<file path="src/rtl/error_acc_pkg.sv">
// Shared types and defaults for the SSE / max-abs error accumulator.
package error_acc_pkg;

    localparam int unsigned DEF_DATA_W    = 20;
    localparam int unsigned DEF_FRAC_W    = 10;
    localparam int unsigned DEF_N_SAMPLES = 150;
    localparam int unsigned DEF_CNT_W     = 8;
    localparam int unsigned DEF_ACC_W     = 48;

    typedef enum logic [1:0] {
        IDLE  = 2'd0,
        ACCUM = 2'd1,
        FLUSH = 2'd2,
        DONE  = 2'd3
    } state_t;

    // Largest positive value of a w-bit two's complement number (w <= 32).
    function automatic logic [31:0] abs_sat_max(input int unsigned w);
        return (32'd1 << (w - 32'd1)) - 32'd1;
    endfunction

endpackage

</file>
<file path="src/rtl/error_square_stage.sv">
// Pipeline stage 1: saturating absolute value and its square, registered.
module error_square_stage
    import error_acc_pkg::*;
#(
    parameter int unsigned DATA_W = DEF_DATA_W
) (
    input  logic                  clk,
    input  logic                  rst,
    input  logic                  valid_in,
    input  logic [DATA_W-1:0]     err_in,
    output logic [DATA_W-1:0]     abs,
    output logic [2*DATA_W-1:0]   sq,
    output logic                  valid_out
);

    localparam logic [DATA_W-1:0] ABS_MAX  = DATA_W'(abs_sat_max(DATA_W));
    localparam logic [DATA_W-1:0] MOST_NEG = {1'b1, {(DATA_W-1){1'b0}}};

    logic [DATA_W-1:0]   w_abs;
    logic [2*DATA_W-1:0] w_sq;
    logic [DATA_W-1:0]   r_abs;
    logic [2*DATA_W-1:0] r_sq;
    logic                r_valid;

    // |err_in| with the most negative code clamped, then squared
    always_comb begin
        w_abs = err_in;
        if (err_in == MOST_NEG) begin
            w_abs = ABS_MAX;
        end else if (err_in[DATA_W-1]) begin
            w_abs = -err_in;
        end
        w_sq = (2*DATA_W)'(w_abs) * (2*DATA_W)'(w_abs);
    end

    // Stage register; payload only loads on a valid sample
    always_ff @(posedge clk) begin
        if (rst) begin
            r_valid <= 1'b0;
            r_abs   <= '0;
            r_sq    <= '0;
        end else begin
            r_valid <= valid_in;
            if (valid_in) begin
                r_abs <= w_abs;
                r_sq  <= w_sq;
            end
        end
    end

    assign abs       = r_abs;
    assign sq        = r_sq;
    assign valid_out = r_valid;

endmodule

</file>
<file path="src/rtl/error_accumulator.sv">
// Run-level accumulator: sum of squared residuals and max |residual| over N samples.
module error_accumulator
    import error_acc_pkg::*;
#(
    parameter int unsigned DATA_W    = DEF_DATA_W,
    parameter int unsigned FRAC_W    = DEF_FRAC_W,
    parameter int unsigned N_SAMPLES = DEF_N_SAMPLES,
    parameter int unsigned CNT_W     = DEF_CNT_W,
    parameter int unsigned ACC_W     = DEF_ACC_W
) (
    input  logic               clk,
    input  logic               rst,
    input  logic               start,
    input  logic               err_valid,
    input  logic [DATA_W-1:0]  err_in,
    output logic               busy,
    output logic               done,
    output logic [ACC_W-1:0]   sse,
    output logic [DATA_W-1:0]  max_abs_err,
    output logic [CNT_W-1:0]   sample_cnt,
    output logic               sse_ovf
);

    localparam logic [CNT_W-1:0] LAST_CNT = CNT_W'(N_SAMPLES - 1);
    localparam logic [ACC_W-1:0] SSE_MAX  = '1;

    // Elaboration-time parameter sanity
    if (FRAC_W >= DATA_W) begin : g_bad_frac
        $error("FRAC_W must be smaller than DATA_W");
    end
    if (ACC_W < 2*DATA_W) begin : g_bad_acc
        $error("ACC_W must hold at least one full square");
    end
    if ((2**CNT_W) <= N_SAMPLES) begin : g_bad_cnt
        $error("CNT_W too narrow for N_SAMPLES");
    end

    state_t              r_state;
    state_t              w_state_nxt;
    logic                w_accept;
    logic                w_last;
    logic                w_clear;
    logic                w_busy_nxt;
    logic                w_done_nxt;
    logic                r_busy;
    logic                r_done;
    logic [ACC_W-1:0]    r_sse;
    logic [DATA_W-1:0]   r_max;
    logic [CNT_W-1:0]    r_cnt;
    logic                r_ovf;
    logic [DATA_W-1:0]   w_abs;
    logic [2*DATA_W-1:0] w_sq;
    logic                w_sq_valid;
    logic [ACC_W:0]      w_sum;

    assign w_accept = (r_state == ACCUM) && err_valid;
    assign w_last   = w_accept && (r_cnt == LAST_CNT);
    assign w_clear  = (r_state == IDLE) && start;

    // Residuals only enter the pipe while accumulating
    error_square_stage #(
        .DATA_W (DATA_W)
    ) u_square (
        .clk       (clk),
        .rst       (rst),
        .valid_in  (w_accept),
        .err_in    (err_in),
        .abs       (w_abs),
        .sq        (w_sq),
        .valid_out (w_sq_valid)
    );

    // FSM state register
    always_ff @(posedge clk) begin
        if (rst) begin
            r_state <= IDLE;
        end else begin
            r_state <= w_state_nxt;
        end
    end

    // FSM next-state logic
    always_comb begin
        w_state_nxt = r_state;
        case (r_state)
            IDLE:    if (start)  w_state_nxt = ACCUM;
            ACCUM:   if (w_last) w_state_nxt = FLUSH;
            FLUSH:   w_state_nxt = DONE;
            DONE:    w_state_nxt = IDLE;
            default: w_state_nxt = IDLE;
        endcase
    end

    // FSM output decode, taken from the next state so the flops line up with it
    always_comb begin
        w_busy_nxt = 1'b0;
        w_done_nxt = 1'b0;
        case (w_state_nxt)
            ACCUM:   w_busy_nxt = 1'b1;
            FLUSH:   w_busy_nxt = 1'b1;
            DONE:    w_done_nxt = 1'b1;
            default: ;
        endcase
    end

    // Registered status outputs
    always_ff @(posedge clk) begin
        if (rst) begin
            r_busy <= 1'b0;
            r_done <= 1'b0;
        end else begin
            r_busy <= w_busy_nxt;
            r_done <= w_done_nxt;
        end
    end

    assign w_sum = (ACC_W+1)'(r_sse) + (ACC_W+1)'(w_sq);

    // Stage 2: saturating SSE, running max and sample count
    always_ff @(posedge clk) begin
        if (rst || w_clear) begin
            r_sse <= '0;
            r_max <= '0;
            r_cnt <= '0;
            r_ovf <= 1'b0;
        end else begin
            if (w_accept) begin
                r_cnt <= r_cnt + CNT_W'(1);
            end
            if (w_sq_valid) begin
                if (w_sum[ACC_W]) begin
                    r_sse <= SSE_MAX;
                    r_ovf <= 1'b1;
                end else begin
                    r_sse <= w_sum[ACC_W-1:0];
                end
                if (w_abs > r_max) begin
                    r_max <= w_abs;
                end
            end
        end
    end

    assign busy        = r_busy;
    assign done        = r_done;
    assign sse         = r_sse;
    assign max_abs_err = r_max;
    assign sample_cnt  = r_cnt;
    assign sse_ovf     = r_ovf;

endmodule

</file>
<file path="config.mk">
export PLATFORM = asap7
export DESIGN_NAME = error_accumulator
export DESIGN_NICKNAME = d
export VERILOG_FILES = /design/src/rtl/error_acc_pkg.sv /design/src/rtl/error_square_stage.sv /design/src/rtl/error_accumulator.sv
export SDC_FILE = /design/constraint.sdc
export NUM_CORES = 1
export LEC_CHECK = 0
export ABC_AREA = 1
export BUFFER_PORTS_ARGS = -buffer_cell BUFx4_ASAP7_75t_R
export CAP_MARGIN = 20
export CORE_MARGIN = 1
export CORE_UTILIZATION = 50
export CORNER = BC
export CTS_BUF_LIST = BUFx2_ASAP7_75t_R
export CTS_CLUSTER_DIAMETER = 5
export DETAILED_ROUTE_END_ITERATION = 16
export HOLD_SLACK_MARGIN = 15.0
export PLACE_DENSITY = 0.69
export SLEW_MARGIN = 20
export SYNTH_ARGS = -nofsm -noshare
export SYNTH_HDL_FRONTEND = slang
export SYNTH_SLANG_ARGS = --single-unit
</file>
<file path="constraint.sdc">
# times in ps, capacitances in fF
create_clock -name clk -period 990 [get_ports clk]
set_clock_uncertainty 5 [all_clocks]
set_input_delay 49.5 -clock clk [delete_from_list [all_inputs] [get_ports clk]]
set_output_delay 49.5 -clock clk [all_outputs]
set_load 10 [all_outputs]
</file>
Word level (Yosys, flattened, before mapping) --
Index checks and enable logic that the tools add are counted.
Word-level totals: bits in registers 142, latch bits 0, bits in writable memories 0, ROM bits 0, bits of input ports 24, memories 0
Operators by class: $add $sub $neg 3, $mul 1, divide/modulo/power cells 0, order comparisons 1, equal/unequal tests 8, shift operators 0, muxes and demuxes 8, bitwise logic cells 0, reduce and logical (&&, ||, !) cells 8
Operator list (number):
- $add 48x40->49 | 1
- $mux 48 | 1
- $mul 20x20->40 | 1
- $mux 20 | 2
- $eq 20x20->1 const B | 1
- $gt 20x20->1 | 1
- $neg 20->20 | 1
- $add 8x1->8 const B | 1
- $eq 2x2->1 const B | 4
- $eq 8x8->1 const B | 1
- $pmux 2 s4 | 1
- $eq 2x1->1 const B | 2
- $mux 2 | 2
- $reduce_and 2->1 | 2
- $logic_and 1x1->1 | 3
- $logic_not 2->1 | 1
- $mux 1 | 2
- $reduce_or 2->1 | 1
- $logic_or 1x1->1 | 1

Longest topological paths before layout --
Gate-level depths: netlist of run 1.
word-level depth 8, mapped depth 40

Cells and area by module --
A second synthesis of run 1 with hierarchy kept.
Second synthesis, totals: cell total of the unflattened synthesis 2859, area total of the unflattened synthesis 310.452 µm²
By module, submodules not included:
- error_square_stage | times used 1, cells each 1761, area each 191.873 µm²
- error_accumulator | times used 1, cells each 1098, area each 118.579 µm²

Worst setup path after synthesis of run 1 --
Ideal clock, no wire load.
path kind input port to flip-flop, from input port err_in[10], to register u_square.r_sq[33], in the netlist u_square.sq[33], setup time 15.4 ps, data arrival time 768.7 ps, required time 969.6 ps, setup slack 200.9 ps, stages on the path 32, buffers on the path 3, path through BUFx3 -> NOR2x1 -> NAND2x1 -> NOR2x2 -> NAND3x2 -> BUFx3 -> AND2x4 -> BUFx2 -> NOR2x1 -> XOR2x2 -> AO32x1 -> FAx1 -> INVx1 -> FAx1 -> XOR2x2 -> XOR2x2 -> FAx1 -> INVx1 -> FAx1 -> XOR2x2 -> OA21x2 -> OA21x2 -> NAND2x1 -> AO21x1 -> AO21x1 -> AO21x1 -> AND4x1 -> NOR2x1 -> INVx1 -> AO21x1 -> OR2x2 -> AOI21x1
On the way: longest elaborated chain between the ends 4
Ends and longest elaborated chain:
- start, declared | line error_accumulator.sv:15 | input logic [DATA_W-1:0] err_in,
- $neg 20->20 | line error_square_stage.sv:31 | w_abs = -err_in;
- $mux 20 | line error_square_stage.sv:30 | end else if (err_in[DATA_W-1]) begin
- $mux 20 (*) | line error_square_stage.sv:28 | if (err_in == MOST_NEG) begin
- $mul 20x20->40 (*) | line error_square_stage.sv:33 | w_sq = (2*DATA_W)'(w_abs) * (2*DATA_W)'(w_abs);
- end signal, assigned | line error_square_stage.sv:46 | r_sq <= w_sq;
- end, declared | line error_square_stage.sv:22 | logic [2*DATA_W-1:0] r_sq;
Mark *: on every way between the ends. The rest lies on a longest branch, timed or not. A chain may end at the register's enable or synchronous reset.

Worst setup path after layout of run 1 --
from input port err_in[1], to register u_square.r_sq[28], in the netlist u_square.sq[28]
The elaborated chain is that of the path after synthesis.

==> results.cfg, run 1 <==
[final_layout]
areaGrowthSynthToFinish_pct = 5.04
n_fill_cell = 3058
antennaDiodeCount = 0
multi_input_comb_area_um2 = 213
fin_nets = 2774
final_layout_size_suffix_gt1_share_pct = 29.7
regArea_um2 = 39.7

[clocking]
cts_tree = done
cts.htree.levels = 4
cts-root-buf = BUFx2
cts_max_path_bufs = 2
clk-insertion-delay-late_ps = 67
cts_buffers = 17
clk_pin_slew_worst_paths_ps = 32
clock-sinks = 136

[placement]
gpl.final_weighted_congestion = 0.610
post-place-ws_ps = 100
io_buffers = 101
hpwl_um = 4820

[yosys]
most_area_consuming_cells_after_synthesis = XOR2x2, DFFHQNx1, FAx1
post_synthesis_register_bit_count = 136
fraction_of_registers_with_async_set_reset_pct = 0
synth_top_cell_area_share_pct = 14.2
postSynthAreaPerCell_um2 = 0.113
syn-instance-count = 2495
seq_area_frac_synth_pct = 14.1
synth.top_cells.by_count = INVx1, NOR2x1, XOR2x2, AO21x1, FAx1
mapped_cell_area_um2 = 282
yosysWarningCount = 1
synthMostInstantiatedCell = INVx1
ys_types = 41
post_synthesis_cell_type_with_the_largest_combined_area = XOR2x2
synth_ff_type = DFFHQNx1
synth.net_count = 2708

[drt]
firstDrtPassIters = 4
vias_per_cell = 7.17
remaining_drc_errors = 0
detailedRoute.firstIterationViolations = 397
wl_per_cell_um = 2.09
route.final.wire_length_um = 5750
vias = 19712
final_antenna_net_count = 0

[worst_setup_path]
timing.critical_path.fanout_max = 19
worstSetupStartpointType = input pin
critPathKind = in -> reg
crit_path_max_incr_delay_ps = 63
setup.worst_path.end_class = register
critical_path.slowest_cell = NOR2x1
crit_top_cell = FAx1
required_time_reported_for_the_critical_path_endpoint_ps = 1036
timing.critical_path.arrival_ps = 877

[global_routing]
global_route.peak_usage_layer = M2
grtUsagem2_pct = 25.7
gr-usage-m3_pct = 21.7
first_pass_grt_wire_length_um = 9320
grt_overflow = 0
vias_in_the_first_global_route = 18583
grt_util_m4_pct = 2.62
grt_max_degree = 62
grt_use_total_pct = 10.7

[sta]
grt_setup_unrepaired = no
slew_headroom_pct = 42.5
max_slew.worst_pin.slew_ps = 184
period_needed_ps = 831
layout_worst_path_cycle_share_pct = 83.9
report.final.setup_viol = 0
layout_setup_ws_ps = 159
report.final.slew_viol_count = 0
hold_viol_final = 0
fmaxAchievable_ghz = 1.20
fin_setup_tns_ps = 0

[floorplanning]
overall_die_height_um = 25.7
design.die.area_um2 = 662
placementRows = 87
floorplan.core_area_um2 = 556
ios = 103
start_util_pct = 50.7
die-width_um = 25.7

[worst_hold_path]
min-delay-path-class = in -> reg

[run]
maxCapViolations = 0

[run_status]
run_status = complete, no violations
==> layout make-up <==
| class | instances | share of cell area [%] |
|---|---|---|
| multi-input cells | 1754 | 72.0 |
| repair buffers | 127 | 4.24 |
| tie cells | 1 | 0.0148 |
| well taps | 174 | 1.72 |
| clock buffers | 18 | 0.444 |
| clock inverters | 14 | 0.419 |
| flip-flops and latches | 136 | 13.4 |
| inverters | 524 | 7.80 |
==> final timing paths <==
| kind | slack, ps | startpoint | depth (start not counted) | to |
|---|---|---|---|---|
| max reg2reg | 594 | u_square.sq[2] | 15 | sse[29] |
| min reg2reg | 34 | sse[47] | 1 | sse[47] |
| max | 159 | err_in[1] | 30 | u_square.sq[28] |
| min | 26 | rst | 3 | done |
==> state kept, by name, indices dropped and copies added, names as in the netlist <==
signal	flops
sample_cnt	8
u_square.abs	18
u_square.sq	37
done	1
sse	48
busy	1
max_abs_err	19
sse_ovf	1
r_state	2
u_square.valid_out	1
==> worst max-delay path, delay by kind of cell <==
kind | cells | cell delay (ps)
fa+ha+maj | 6 | 257
compound gates | 8 | 148
buf+inv | 7 | 146
xor+xnor | 3 | 91
simple gates | 6 | 166
==> cells by family (layout without fill, tap and decap cells) <==
group                    Yosys count  count (layout)  share of synthesized area (%)
AND/OR/NAND/NOR                  666             666                           21.8
buffers and inverters            604             683                           10.3
AO/OA/AOI/OAI                    566             566                           21.3
XOR/XNOR                         317             317                           18.1
adder cells (fa/ha/maj)          205             205                           14.4
flip-flops                       136             136                           14.1
other                              1               1                         0.0155
==> through the flow <==
| stage | hold WS [ps] | util [%] | area [µm²] | std cells |
|---|---|---|---|---|
| floorplan | 30.4 | - | 282 | 2495 |
| global placement | 31.6 | 52.6 | 292 | 2704 |
| detailed placement | 32.5 | 52.6 | 292 | 2705 |
| CTS | 15.6 | 53.2 | 296 | 2747 |
| global route | 16.5 | 53.2 | 296 | 2748 |
| finish | 25.8 | 53.2 | 296 | 2748 |
==> what timing repair did <==
action,4_1_cts,5_1_grt
endpoints found under the hold margin,39,1
hold buffers,10,1
setup buffers,0,0
gates resized for setup,0,0
==> cells in the final DEF, fill, tap and decap left out, types with 5 or more instances in the layout <==
| master | instances |
|---|---|
| INVx1 | 515 |
| NOR2x1 | 283 |
| XOR2x2 | 249 |
| AO21x1 | 207 |
| FAx1 | 189 |
| AOI21x1 | 156 |
| AND2x2 | 149 |
| DFFHQNx1 | 136 |
| NAND2x1 | 120 |
| BUFx4 | 101 |
| OA21x2 | 80 |
| XNOR2x2 | 65 |
| AND3x1 | 51 |
| OAI21x1 | 44 |
| AO32x1 | 31 |
| BUFx2 | 29 |
| MAJx2 | 16 |
| AO221x1 | 14 |
| BUFx3 | 14 |
| NAND3x1 | 12 |
| INVx2 | 11 |
| AOI22x1 | 11 |
| AO22x1 | 10 |
| NOR2x2 | 9 |
| OA211x2 | 9 |
| OR2x2 | 8 |
| NAND2x2 | 7 |
| NOR3x1 | 5 |
| OR5x1 | 5 |
==> per-layer routing <==
metal  wire (µm)  share of wire, %
M2          2220                39
M3          2860                50
M4           563               9.8
M5           105               1.8
M6             0                 0
M7             2             0.035
Power of run 1 is left out: the tool's default activity adds up to more than one toggle a clock period on the data nets, which glitch-free logic cannot reach.
==> inputs of run 2 (changes only) <==
- PLACE_DENSITY: 0.69 -> 0.72
- clock period: 990 -> 700 ps (I/O delays scaled with it)
==> run 2 against run 1 <==
Clock-buffer cell count is 1 lower; cell count is 16% higher; routed wire length rose by 4.9%; final area is 14% higher; register-to-register slack lost 300 ps; critical path depth is 8 higher; hold slack worse by 0.43 ps; non-clock buffer count is 444 higher; worst setup slack worse by 150 ps; critical endpoint is now u_square.sq[35].
==> results.cfg, run 2 (synthesized netlist as in run 1, its figures left out) <==
[clocking]
cts-root-buf = BUFx2
clock-sinks = 136
cts_buffers = 17
cts.htree.levels = 4
clk_pin_slew_worst_paths_ps = 30
cts_max_path_bufs = 2
clk-insertion-delay-late_ps = 69
cts_tree = done

[drt]
vias = 21484
detailedRoute.firstIterationViolations = 457
final_antenna_net_count = 0
route.final.wire_length_um = 6030
remaining_drc_errors = 0
vias_per_cell = 6.73
firstDrtPassIters = 4
wl_per_cell_um = 1.89

[global_routing]
global_route.peak_usage_layer = M2
grtUsagem2_pct = 25.8
grt_util_m4_pct = 2.42
vias_in_the_first_global_route = 20717
gr-usage-m3_pct = 24.1
grt_overflow = 0
grt_use_total_pct = 11.2
first_pass_grt_wire_length_um = 9840
grt_max_degree = 62

[sta]
fin_setup_tns_ps = 0
max_slew.worst_pin.slew_ps = 174
report.final.slew_viol_count = 0
report.final.setup_viol = 0
final.hold.worst_slack_ps = 25.4
fmaxAchievable_ghz = 1.45
hold_viol_final = 0
layout_worst_path_cycle_share_pct = 98.3
slew_headroom_pct = 45.6
period_needed_ps = 688

[worst_setup_path]
crit-reg2reg-capture = sse[35]
setup.reg_to_reg.worst_slack_ps = 296
critical_path.slowest_cell = FAx1
crit_top_cell = INVx1
ff2ff_path_depth = 16
crit_path_max_incr_delay_ps = 41
critical_path.reg2reg.startpoint = u_square.sq[0]
required_time_reported_for_the_critical_path_endpoint_ps = 747
timing.critical_path.fanout_max = 7
critPathKind = in -> reg
timing.critical_path.arrival_ps = 735
worstSetupStartpointType = input pin
setup.worst_path.end_class = register

[final_layout]
antennaDiodeCount = 0
final_common_cell = INVx1
mostFrequentLayoutCells = INVx1, BUFx3, NOR2x1
areaGrowthSynthToFinish_pct = 20.0
final_layout_size_suffix_gt1_share_pct = 40.9
non_filler_instance_count_after_layout = 3191
largest_register_ff_count = 48
fin_nets = 3218

[placement]
post_placement_cell_count = 3119
hpwl_um = 5330
gpl.final_weighted_congestion = 0.621
io_buffers = 101

[worst_hold_path]
min-delay-path-class = in -> reg
min_path_cells = 5
min_delay_worst_endpoint = busy
hold_path_startpoint = start

[floorplanning]
design.die.area_um2 = 662
placementRows = 87
start_util_pct = 50.7
ios = 103
floorplan.core_area_um2 = 556
die-width_um = 25.7
overall_die_height_um = 25.7

[run_status]
run_status = complete, no violations

[run]
maxCapViolations = 0
-- run 2: cell type report --
| class | instances | area (µm²) |
|---|---|---|
| tie | 1 | 0.0437 |
| tap | 174 | 5.07 |
| inverter | 524 | 23.2 |
| clock buffer | 17 | 1.24 |
| fill | 2949 | 218 |
| clock inverter | 14 | 1.46 |
| timing repair buffer | 571 | 53.2 |
| multi-input combinational | 1754 | 214 |
| sequential | 136 | 39.7 |
-- run 2: what timing repair did --
item                                    CTS  global route
setup buffers                             0            28
endpoints found under the setup margin    0            10
resized for setup                         0            28
hold buffers                             12             1
endpoints found under the hold margin    47             1
-- run 2: metrics by stage --
step / setup slack [ps] / cell area [µm²] / utilization (%)
after floorplan: -34.9 / 283 / -
after global placement: -56.2 / 330 / 59.5
after detailed placement: -64.3 / 330 / 59.5
after CTS: 9.11 / 334 / 60.1
after global routing: -5.29 / 338 / 60.8
final: 12.1 / 338 / 60.8
-- run 2: worst max-delay path: cells and delay by family --
kind,cells,cell delay [ps]
adder cells (fa/ha/maj),5,179
AND/OR/NAND/NOR,9,131
AO/OA/AOI/OAI,7,96
XOR/XNOR,3,73
buffers and inverters,14,210
-- run 2: worst max-delay path by stage --
stage / startpoint / to / slack [ps]
after global placement: err_in[1] / u_square.sq[28] / -56
final: err_in[3] / u_square.sq[35] / 12
after floorplan: err_in[10] / u_square.sq[27] / -35
after CTS: err_in[1] / u_square.sq[28] / 9
after global routing: err_in[3] / u_square.sq[36] / -5
after detailed placement: err_in[1] / u_square.sq[28] / -64
-- run 2: per-layer routing --
layer | routed length (µm) | share of wire [%] | vias to the layer above
M1 | - | - | 8358
M2 | 2190 | 36 | 11831
M3 | 3170 | 53 | 1205
M4 | 579 | 9.6 | 90
M5 | 91 | 1.5 | 0
M6 | 0 | 0 | 0
M7 | 0 | 0 | -
Power of run 2 is left out for the same reason.
